File: src/rtl/config_fifo_responder.sv
// Config bus responder: buffers initiator writes in a FIFO and returns them, oldest first, on reads.
// Pops land on read_data one cycle after the r_en edge; dropped writes and refused reads are reported as sticky flags.
module config_fifo_responder #(
    parameter int unsigned WIDTH = 8,
    parameter int unsigned DEPTH = 4,
    localparam int unsigned CW = $clog2(DEPTH + 1)
) (
    input  logic             clk,
    input  logic             rst_n,
    input  logic             r_en,
    input  logic             w_en,
    input  logic [WIDTH-1:0] write_data,
    output logic [WIDTH-1:0] read_data,
    output logic             read_valid,
    output logic [CW-1:0]    count,
    output logic             full,
    output logic             empty,
    output logic             overflow,
    output logic             underflow
);

    localparam int unsigned AW = (DEPTH > 1) ? $clog2(DEPTH) : 1;

    logic [WIDTH-1:0] mem [DEPTH];
    logic [AW-1:0]    wr_ptr;
    logic [AW-1:0]    rd_ptr;
    logic             push_c;
    logic             pop_c;

    // Occupancy decode; pointer equality alone is ambiguous, so count is the reference
    assign full  = (count == CW'(DEPTH));
    assign empty = (count == CW'(0));

    // A full FIFO still takes a write when a pop frees a slot in the same cycle
    assign push_c = w_en && (!full || r_en);
    assign pop_c  = r_en && !empty;

    // Storage is deliberately left out of reset
    always_ff @(posedge clk) begin
        if (push_c) begin
            mem[wr_ptr] <= write_data;
        end
    end

    always_ff @(posedge clk or negedge rst_n) begin
        if (!rst_n) begin
            wr_ptr     <= '0;
            rd_ptr     <= '0;
            count      <= '0;
            read_data  <= '0;
            read_valid <= 1'b0;
            overflow   <= 1'b0;
            underflow  <= 1'b0;
        end else begin
            read_valid <= pop_c;
            if (push_c) begin
                wr_ptr <= wr_ptr + AW'(1);
            end
            if (pop_c) begin
                read_data <= mem[rd_ptr];
                rd_ptr    <= rd_ptr + AW'(1);
            end
            case ({push_c, pop_c})
                2'b10:   count <= count + CW'(1);
                2'b01:   count <= count - CW'(1);
                default: count <= count;
            endcase
            if (w_en && full && !r_en) begin
                overflow <= 1'b1;
            end
            if (r_en && empty) begin
                underflow <= 1'b1;
            end
        end
    end

endmodule

File: config.mk
export PLATFORM = asap7
export DESIGN_NAME = config_fifo_responder
export DESIGN_NICKNAME = d
export VERILOG_FILES = /design/src/rtl/config_fifo_responder.sv
export SDC_FILE = /design/constraint.sdc
export NUM_CORES = 1
export LEC_CHECK = 0
export BUFFER_PORTS_ARGS = -buffer_cell BUFx4_ASAP7_75t_R
export CAP_MARGIN = 20
export CORE_AREA = 3 3 9.9 13.5
export CORNER = BC
export CTS_CLUSTER_SIZE = 25
export DETAILED_ROUTE_END_ITERATION = 8
export DIE_AREA = 0 0 12.9 16.5
export GPL_TIMING_DRIVEN = 1
export PLACE_DENSITY = 0.72
export RECOVER_POWER = 25
export SLEW_MARGIN = 20
export SYNTH_ARGS = -nofsm -noshare
export SYNTH_HDL_FRONTEND = slang
export SYNTH_SLANG_ARGS = --single-unit
File: constraint.sdc
# times in ps, capacitances in fF
create_clock -name clk -period 210 [get_ports clk]
set_clock_uncertainty 20 [all_clocks]
set_input_delay 10.5 -clock clk [delete_from_list [all_inputs] [get_ports clk]]
set_output_delay 10.5 -clock clk [all_outputs]
set_load 2 [all_outputs]
Word level (Yosys, flattened, before mapping)
Memory sizes are Yosys's and may differ from the RTL's. A register that Yosys moved wholly into a read port is not among the register bits.
Cells that the tools add are included.
{ "word_totals": {"ff_bits": 10, "ramBits": 32, "input_bits": 12, "wordCells": 29, "n_memories": 1} }
{ "classes": {"n_addsub": 4, "n_eq_ne": 3, "muxes": 3, "n_reduce_logical": 12} }
{ "mem_list": {"columns": ["name", "depth", "word_bits", "read_ports", "rd_ports_with_merged_regs", "wr", "line_no", "text"], "rows": [
  ["mem", 4, 8, 1, 1, 1, "24", "logic [WIDTH-1:0] mem [DEPTH];"]
]} }
{ "ops": {"columns": ["operator", "n"], "rows": [
  ["$pmux W3 S2", 1],
  ["$logic_and A1 B1 Y1", 5],
  ["$add A2 B1 Y2 const B", 2],
  ["$logic_not A1 Y1", 4],
  ["$add A3 B1 Y3 const B", 1],
  ["$eq A3 B3 Y1 const B", 1],
  ["$logic_not A3 Y1", 1],
  ["$sub A3 B1 Y3 const B", 1],
  ["$eq A2 B1 Y1 const B", 1],
  ["$eq A2 B2 Y1 const B", 1],
  ["$mux W1", 2],
  ["$reduce_bool A2 Y1", 1],
  ["$logic_or A1 B1 Y1", 1]
]} }

Depth between registers and ports, before layout
Gate-level depths: netlist of run 1.
{ "depth": {"depth_word": 6, "depth_mapped": 7} }

Least setup slack after synthesis of run 1
No wires, ideal clock.
{ "synth_timing": {"path_kind": "flip-flop to flip-flop", "from": "reg count[1]", "to": "mem mem[1][0]", "setup_time_ps": 15.1, "arrival_time_ps": 170.2, "required_time_ps": 174.9, "setup_slack_ps": 4.7, "path_stages_with_launch": 5, "path_buffers": 0, "path_cell_list": "DFFASRHQNx1 AND2x2 AOI211x1 NAND2x2 AO21x2"} }
{ "synth_via": {"elab_chain_len": 6} }
{ "synth_lines": {"columns": ["element", "line_no", "text"], "rows": [
  ["from (decl)", "15", "output logic [CW-1:0] count,"],
  ["from (signal assigned)", "64", "2'b10: count <= count + CW'(1);"],
  ["from (signal assigned)", "65", "2'b01: count <= count - CW'(1);"],
  ["from (signal assigned)", "66", "default: count <= count;"],
  ["$eq A3 B3 Y1", "31", "assign full = (count == CW'(DEPTH));"],
  ["$logic_not A1 Y1", "35", "assign push_c = w_en && (!full || r_en);"],
  ["$logic_or A1 B1 Y1", "35", null],
  ["$logic_and A1 B1 Y1", "35", null],
  ["$mux W1", "40", "if (push_c) begin"],
  ["$mux W1 (not written as such)", "41", "mem[wr_ptr] <= write_data;"],
  ["to (decl)", "24", null]
]} }
No other way between the ends.

Worst setup path after layout of run 1
{ "layout_timing": {"from": "reg count[2]", "to": "out full"} }
{ "layout_via": {"elab_chain_len": 1} }
{ "layout_lines": {"columns": ["element", "line_no", "text"], "rows": [
  ["$eq A3 B3 Y1", "31", null],
  ["to (decl)", "16", "output logic full,"]
]} }
No other way between the ends.

==> flow_metrics.py, run 1 <==
metrics = {
    "status": {
        "status": "finished clean",
    },
    "cts": {
        "clk_pin_slew_worst_paths_ps": 32,
        "tritoncts": "built",
        "cts_resized": 0,
        "numClockSinks": 50,
        "cts_setup_buffers": 0,
        "clock_path_buffers": 2,
        "cts_buffers": 5,
        "holdBufCountCts": 42,
        "cts-root-buf": "BUFx2",
        "clock_latency_ps": 43,
        "htree_num_levels": 2,
    },
    "power_and_ir_drop": {
        "p_seq_share_pct": 38.6,
        "combinationalPowerShare_pct": 51.2,
        "p_int_uw": 1282,
        "p_clk_share_pct": 10.2,
        "p_per_area_mw_per_mm2": 44530,
        "cellLeakagePower_uw": 0.02414,
        "ir_worst_vdd_uv": 7749,
        "switching_share_pct": 33.54,
        "power_uw": 1929,
        "switchingPower_uw": 646.8,
    },
    "global_route": {
        "grt_overflow_total": 0,
        "grt_pass1_wl_mm": 1.079,
        "grt_use_total_pct": 3.929,
        "grt_pass1_vias": 2223,
        "grt_max_degree": 35,
    },
    "timing": {
        "rsz0062_at_grt": "no",
        "period_minus_slack_ps": 197.2,
        "maxSlewHeadroom_pct": 80.78,
        "timing.final.crit_share_pct": 93.89,
        "tightest_slew_ps": 61.51,
        "whs_ps": 3.307,
        "fmax_mhz": 5072,
        "hold_viol": 0,
        "setup_viol": 0,
        "report.final.slew_viol_count": 0,
        "finalSetupTns_ps": 0,
    },
    "setup_path": {
        "r2r-end": "read_data[5]",
        "cp.required_ps": 180,
        "rrSetupSlack_ps": 15,
        "worstSetupStartpointType": "register",
        "r2r-start": "count[2]",
        "endpoint_kind": "output port",
        "cp.arrival_ps": 167,
        "crit_type": "reg -> out",
        "reg2regPathDepth": 5,
        "path_max_fanout": 6,
    },
    "cells_and_area": {
        "drive_gt1_share_pct": 46.88,
        "multi_input_comb_area_sq_um": 15.25,
        "fin_nets": 348,
        "area_growth_syn_to_layout_pct": 26.97,
        "fin_cells": 413,
        "ff_latch_area_sq_um": 16.15,
        "diodes": 0,
        "design_area_sq_um": 43.32,
        "nFillCells": 393,
    },
    "yosys": {
        "synth_area_leaders": "DFFHQNx1, DFFASRHQNx1, OA21x2",
        "synth-adder-area-share_pct": 0,
        "synth_comb_area_leader": "compound AO/OA/AOI/OAI gates",
        "ys_seq_area_share_pct": 47.35,
        "synth_common_cells": "NAND2x1, DFFHQNx1, INVx1, OA21x2, OR3x1",
        "synth_top_area_cell": "DFFHQNx1",
        "syn_inst": 249,
        "yosysTopAreaCellShare_pct": 27.35,
        "synth_seq_cells": 50,
        "ys_async_sr_fraction_pct": 36.00,
        "synthXorXnorAreaFrac_pct": 2.863,
        "ys_warn_count": 1,
        "synth_compound_area_share_pct": 21.79,
        "synthDistinctLibCells": 28,
        "synthSimpleGateAreaFrac_pct": 20.04,
        "syn_avg_cell_area_sq_um": 0.1370,
        "synth_ff_type": "DFFHQNx1",
        "yosysMostFrequentCell": "NAND2x1",
        "syn-cell-area_sq_um": 34.12,
    },
    "floorplanning": {
        "dieArea_sq_um": 212.9,
        "core-area_sq_um": 70.36,
        "fp.dieW_um": 12.90,
        "ios": 28,
        "rows": 38,
        "initial_core_util_pct": 48.49,
        "fp.dieH_um": 16.50,
    },
    "worst_hold_path": {
        "whs_path_depth": 4,
        "min_to": "count[0]",
        "hold_class": "in -> reg",
        "min_from": "w_en",
    },
    "detailed_routing": {
        "vias": 2393,
        "ant_nets": 0,
        "drt-initial-drc-count": 79,
        "totalWireLength_um": 668,
        "wl_per_cell_um": 1.617,
        "route.detailed.drc": 0,
        "viasPerCell": 5.794,
        "dr.pass1.iters": 2,
    },
    "run": {
        "drv_cap": 0,
    },
    "placement": {
        "placed_cells": 363,
        "gp_congestion": 0.5025,
        "place_area_sq_um": 39.47,
        "portBuffers": 27,
        "dp.final_hpwl_um": 475.7,
    },
}
-- per-layer routing --
metal / global-route usage, % / routed length, um / vias up
M1: - / - / 974
M2: 7.827 / 239 / 1314
M3: 8.187 / 354 / 86
M4: 1.668 / 51 / 19
M5: 1.388 / 23 / 0
M6: 0 / 0 / 0
M7: 0 / 0 / -
-- per-stage QoR --
stage	utilization, %	worst slack, ps
after floorplan	-	4.668
after global placement	56.09	25.20
after detailed placement	56.09	21.57
after CTS	61.56	11.67
after global routing	61.56	7.242
final	61.56	12.82
-- how the worst max path moves through the flow --
stage / start / to / slack, ps / depth (start not counted)
6_report: count[2] / full / 13 / 4
5_1_grt: count[2] / full / 7 / 4
4_1_cts: count[2] / full / 12 / 4
3_5_place_dp: count[2] / read_data[2] / 22 / 5
3_3_place_gp: count[1] / mem[3][0] / 25 / 4
2_1_floorplan: count[1] / mem[1][0] / 5 / 4
-- power groups by stage --
stage,clock network [uW],registers [uW],logic [uW]
finish,196,745,987
global route,207,755,1040
CTS,197,746,993
detailed placement,0,760,943
global placement,0,759,938
floorplan,0,755,777
-- flip-flops by register name, indices dropped and copies added (netlist names) --
name and flops:
mem 32, read_data 8, count 3, rd_ptr 2
wr_ptr 2, overflow 1, read_valid 1, underflow 1
-- final cells by class --
type / count / share of cell area, %
timing repair buffer: 77 / 15.18
tie: 18 / 1.818
clock buffer: 8 / 1.818
multi-input combinational: 150 / 35.21
tap: 76 / 5.116
inverter: 34 / 3.568
sequential: 50 / 37.29
-- layout by cell type (no fill, tap or decap) --
cell         instances
BUFx2               48
NAND2x1             35
INVx1               32
OA21x2              32
DFFHQNx1            32
BUFx4               27
OR3x1               21
DFFASRHQNx1         18
TIEHIx1             18
OA211x2             17
AND3x1              11
AO21x2               8
AO21x1               7
BUFx3                7
AND2x2               4
XNOR2x2              3
AO211x2              2
XOR2x2               2
OR2x2                1
INVx4                1
NOR2x2               1
INVx2                1
NOR2x1               1
XNOR2x1              1
OAI21x1              1
NAND3x1              1
AOI211x1             1
NAND2x2              1
BUFx4f               1
BUFx12               1
BUFx6f               1
-- critical path, cell delays in order, from the launching register on --
cell and delay (ps):
DFFASRHQNx1 54, BUFx3 23, INVx1 12, AND2x2 17
BUFx4 18
-- cell families (layout without fill, tap and decap cells) --
group | Yosys count | after routing
buf+inv | 48 | 119
other cells | 1 | 18
xor+xnor | 6 | 6
simple gates | 76 | 76
compound gates | 68 | 68
flops | 50 | 50
Note: power is estimated with default switching activity, not from simulation.
==> run 2: changes to the inputs <==
--- a/config.mk
+++ b/config.mk
@@ -9,6 +9,7 @@
 export CAP_MARGIN = 20
 export CORE_AREA = 3 3 9.9 13.5
 export CORNER = BC
+export CTS_BUF_LIST = BUFx8_ASAP7_75t_R
 export CTS_CLUSTER_SIZE = 25
 export DETAILED_ROUTE_END_ITERATION = 8
 export DIE_AREA = 0 0 12.9 16.5
==> flow_metrics.py, run 2 (synthesis gave the netlist of run 1 again) <==
metrics = {
    "global_route": {
        "m2_usage_pct": 7.760,
        "grt_pass1_vias": 2211,
        "grt-busiest-layer": "M3",
        "grt_max_degree": 35,
        "grt_overflow_total": 0,
        "grt_pass1_wl_mm": 1.080,
        "grtUsagem4_pct": 1.724,
        "grt_util_m3_pct": 8.259,
        "grt_use_total_pct": 3.942,
    },
    "cells_and_area": {
        "mostFrequentLayoutCell": "BUFx2",
        "fin_nets": 342,
        "diodes": 0,
        "drive_gt1_share_pct": 45.62,
        "area_growth_syn_to_layout_pct": 26.75,
        "reg_top3": "mem: 32 flops, read_data: 8 flops, count: 3 flops",
        "mostFrequentLayoutCells": "BUFx2, NAND2x1, INVx1, OA21x2, DFFHQNx1",
        "largest_register": "mem",
        "largest_register_ffs": 32,
    },
    "cts": {
        "htree_num_levels": 2,
        "clock_latency_ps": 38,
        "cts-root-buf": "BUFx8",
        "cts_buffers": 5,
        "tritoncts": "built",
        "clk_pin_slew_worst_paths_ps": 13,
        "cts_setup_buffers": 0,
        "clock_path_buffers": 2,
        "numClockSinks": 50,
    },
    "detailed_routing": {
        "dr.pass1.iters": 3,
        "drt-initial-drc-count": 77,
        "ant_nets": 0,
        "totalWireLength_um": 665,
        "wl_per_cell_um": 1.634,
        "wl_m2_um": 236,
        "m3_wirelength_um": 347,
        "route.detailed.drc": 0,
        "vias": 2358,
        "viasPerCell": 5.794,
        "dr_wl_m4_um": 58,
    },
    "timing": {
        "rsz0062_at_grt": "no",
        "fmax_mhz": 5217,
        "period_minus_slack_ps": 191.7,
        "report.final.slew_viol_count": 0,
        "timing.final.crit_share_pct": 91.28,
        "setup_viol": 0,
        "finalSetupTns_ps": 0,
        "maxSlewHeadroom_pct": 80.52,
        "fin_ws_ps": 18.31,
        "tightest_slew_ps": 62.35,
        "hold_viol": 0,
    },
    "setup_path": {
        "cp.required_ps": 214,
        "r2r-start": "count[2]",
        "worstSetupStartpointType": "register",
        "crit_type": "reg -> reg",
        "r2r-end": "read_data[5]",
        "endpoint_kind": "register",
        "cp.arrival_ps": 195,
        "path_max_fanout": 9,
        "reg2regPathDepth": 5,
        "rrSetupSlack_ps": 18,
    },
    "placement": {
        "dp_slack_ps": 21.57,
        "portBuffers": 27,
        "gp_congestion": 0.5025,
        "dp.final_hpwl_um": 475.7,
    },
    "floorplanning": {
        "core-area_sq_um": 70.36,
        "fp.dieH_um": 16.50,
        "dieArea_sq_um": 212.9,
        "ios": 28,
        "initial_core_util_pct": 48.49,
        "rows": 38,
        "fp.dieW_um": 12.90,
    },
    "worst_hold_path": {
        "whs_path_depth": 4,
        "min_to": "mem[3][6]",
        "hold_class": "in -> reg",
        "min_from": "write_data[6]",
    },
    "status": {
        "status": "finished clean",
    },
    "power_and_ir_drop": {
        "p_per_area_mw_per_mm2": 45590,
        "cellLeakagePower_uw": 0.02423,
        "ir_worst_vdd_uv": 7833,
    },
    "run": {
        "drv_cap": 0,
    },
}
-- run 2: cell type report --
class,count,area (sq um)
Clock buffer,6,1.050
Clock inverter,2,0.1021
Fill cell,397,27.12
Inverter,34,1.545
Multi-Input combinational cell,150,15.25
Sequential cell,50,16.15
Tap cell,76,2.216
Tie cell,18,0.7873
Timing Repair Buffer,71,6.138
-- run 2: worst max-delay path: stages, from the launching register on --
cell and delay, ps:
DFFASRHQNx1 49, BUFx3 22, AND3x1 25, OR2x2 29, OR3x1 16, OA21x2 15
-- run 2: stage by stage --
| step | area (sq um) | std cells | total power [uW] | hold WS [ps] | util, % |
|---|---|---|---|---|---|
| after floorplan | 34.86 | 266 | 1532 | -26.40 | - |
| after global placement | 39.47 | 363 | 1697 | -0.6313 | 56.09 |
| after detailed placement | 39.47 | 363 | 1704 | -0.6250 | 56.09 |
| after CTS | 43.24 | 407 | 1981 | 0.6359 | 61.46 |
| after global routing | 43.24 | 407 | 2040 | 1.411 | 61.46 |
| final | 43.24 | 407 | 1971 | 1.794 | 61.46 |
-- run 2: worst max-delay path by stage --
stage / startpoint / to / depth (start not counted)
floorplan: count[1] / mem[1][0] / 4
global placement: count[1] / mem[3][0] / 4
detailed placement: count[2] / read_data[2] / 5
CTS: count[2] / read_data[0] / 5
global route: count[2] / read_data[5] / 5
finish: count[2] / read_data[5] / 5
-- run 2: what timing repair did --
item,CTS,global route
hold buffers,36,0
hold endpoints to repair,55,0
resized for setup,0,0
setup endpoints to repair,0,0
-- run 2: layer usage --
metal / up-vias / share of wire (%)
M1: 961 / -
M2: 1285 / 35
M3: 94 / 52
M4: 18 / 8.7
M5: 0 / 3.5
M6: 0 / 0
M7: - / 0
-- run 2: power breakdown --
| group | switching, uW | internal (uW) | total [uW] | leakage, uW |
|---|---|---|---|---|
| combinational | 436 | 538 | 974 | 0.0164 |
| clock | 116 | 132 | 249 | 0.000962 |
| sequential | 94.3 | 654 | 749 | 0.00684 |
==> run 3: changes to the inputs <==
--- a/config.mk
+++ b/config.mk
@@ -14,7 +14,7 @@
 export DETAILED_ROUTE_END_ITERATION = 8
 export DIE_AREA = 0 0 12.9 16.5
 export GPL_TIMING_DRIVEN = 1
-export PLACE_DENSITY = 0.72
+export PLACE_DENSITY = 0.78
 export RECOVER_POWER = 25
 export SLEW_MARGIN = 20
 export SYNTH_ARGS = -nofsm -noshare
==> flow_metrics.py, run 3 (synthesis gave the netlist of run 1 again) <==
metrics = {
    "cts": {
        "cts_resized": 0,
        "cts_buffers": 5,
        "htree_num_levels": 2,
        "tritoncts": "built",
        "holdBufCountCts": 29,
        "clock_latency_ps": 37,
        "clk_pin_slew_worst_paths_ps": 14,
        "cts-root-buf": "BUFx8",
        "numClockSinks": 50,
        "clock_path_buffers": 2,
        "cts_setup_buffers": 0,
    },
    "cells_and_area": {
        "area_growth_syn_to_layout_pct": 24.83,
        "mostFrequentLayoutCells": "INVx1, NAND2x1, OA21x2, DFFHQNx1, BUFx2",
        "diodes": 0,
        "largest_register": "mem",
        "largest_register_ffs": 32,
        "utilization_pct": 60.53,
        "drive_gt1_share_pct": 43.83,
        "fin_nets": 335,
        "design_area_sq_um": 42.59,
        "reg_top3": "mem: 32 flops, read_data: 8 flops, count: 3 flops",
    },
    "timing": {
        "maxSlewHeadroom_pct": 81.10,
        "rsz0062_at_grt": "no",
        "timing.final.crit_share_pct": 91.67,
        "whs_ps": -0.04050,
        "fin_ws_ps": 17.49,
        "tightest_slew_ps": 60.48,
        "finalSetupTns_ps": 0,
        "setup_viol": 0,
        "report.final.slew_viol_count": 0,
        "fmax_mhz": 5195,
        "period_minus_slack_ps": 192.5,
        "hold_viol": 1,
    },
    "global_route": {
        "grt_max_degree": 35,
        "grt_pass1_wl_mm": 1.060,
        "grt_util_m3_pct": 9.027,
        "grt_overflow_total": 0,
        "grt_use_total_pct": 3.865,
        "grt-busiest-layer": "M3",
        "grt_pass1_vias": 2249,
        "grtUsagem4_pct": 1.649,
        "m2_usage_pct": 6.817,
    },
    "power_and_ir_drop": {
        "cellLeakagePower_uw": 0.02369,
        "switching_share_pct": 33.10,
        "combinationalPowerShare_pct": 49.8,
        "ir_worst_vdd_uv": 8083,
        "p_per_area_mw_per_mm2": 45510,
        "p_seq_share_pct": 38.6,
        "p_clk_share_pct": 11.6,
        "power_uw": 1938,
        "switchingPower_uw": 641.7,
        "p_int_uw": 1297,
    },
    "setup_path": {
        "r2r-start": "count[2]",
        "reg2regPathDepth": 5,
        "endpoint_kind": "register",
        "rrSetupSlack_ps": 17,
        "cp.arrival_ps": 196,
        "cp.required_ps": 213,
        "worstSetupStartpointType": "register",
        "r2r-end": "read_data[2]",
        "path_max_fanout": 9,
        "crit_type": "reg -> reg",
    },
    "floorplanning": {
        "ios": 28,
        "fp.dieH_um": 16.50,
        "dieArea_sq_um": 212.9,
        "initial_core_util_pct": 48.49,
        "rows": 38,
        "fp.dieW_um": 12.90,
        "core-area_sq_um": 70.36,
    },
    "run": {
        "drv_cap": 0,
    },
    "worst_hold_path": {
        "hold_class": "in -> reg",
        "min_to": "mem[2][7]",
        "min_from": "write_data[7]",
        "whs_path_depth": 4,
    },
    "status": {
        "violations": "negative hold slack",
        "status": "finished with violations",
    },
    "detailed_routing": {
        "drt-initial-drc-count": 59,
        "vias": 2326,
        "ant_nets": 0,
        "route.detailed.drc": 0,
        "wl_per_cell_um": 1.663,
        "dr.pass1.iters": 3,
        "viasPerCell": 5.815,
        "totalWireLength_um": 665,
    },
    "placement": {
        "dp_slack_ps": 22.36,
        "dp.final_hpwl_um": 485.2,
        "portBuffers": 27,
        "place_area_sq_um": 39.47,
        "gp_congestion": 0.5023,
    },
}
run 3: critical path, cell delays in order, from the launching register on:
cell and delay (ps):
DFFASRHQNx1 49, BUFx3 22, AND3x1 25, OR2x2 28, OR3x1 16, OA21x2 16
run 3: cell type report:
class                      count  area [sq um]
fill                         394         27.77
multi-input combinational    150         15.25
clock buffer                   5        0.8748
tie                           18        0.7873
timing repair buffer          64         5.628
inverter                      34         1.545
tap                           76         2.216
clock inverter                 3        0.1312
sequential                    50         16.15
run 3: power by group through the flow:
stage	Combinational, uW	Sequential (uW)	Clock, uW
detailed placement	943	760	0
global route	1010	758	236
finish	965	748	225
floorplan	777	755	0
global placement	938	757	0
CTS	971	749	226
run 3: metal layers:
metal,vias up,part of all wire [%],routed length [um]
M1,946,-,-
M2,1274,34,224
M3,84,55,368
M4,22,8.0,53
M5,0,2.9,19
M6,0,0,0
M7,-,0,0
run 3: worst max path at each step:
stage	slack, ps	cells past startpoint	from	endpoint
final	17	5	count[2]	read_data[2]
after global routing	14	5	count[2]	read_data[1]
after CTS	19	5	count[2]	read_data[2]
after detailed placement	22	5	count[2]	read_data[2]
after global placement	26	5	count[2]	read_data[1]
after floorplan	5	4	count[1]	mem[1][0]
run 3: stage by stage:
step           std cells  hold slack, ps
6_report             400        -0.04050
5_1_grt              400          0.3929
4_1_cts              400         0.03418
3_5_place_dp         363         -0.5916
3_3_place_gp         363         -0.5976
2_1_floorplan        266          -26.40
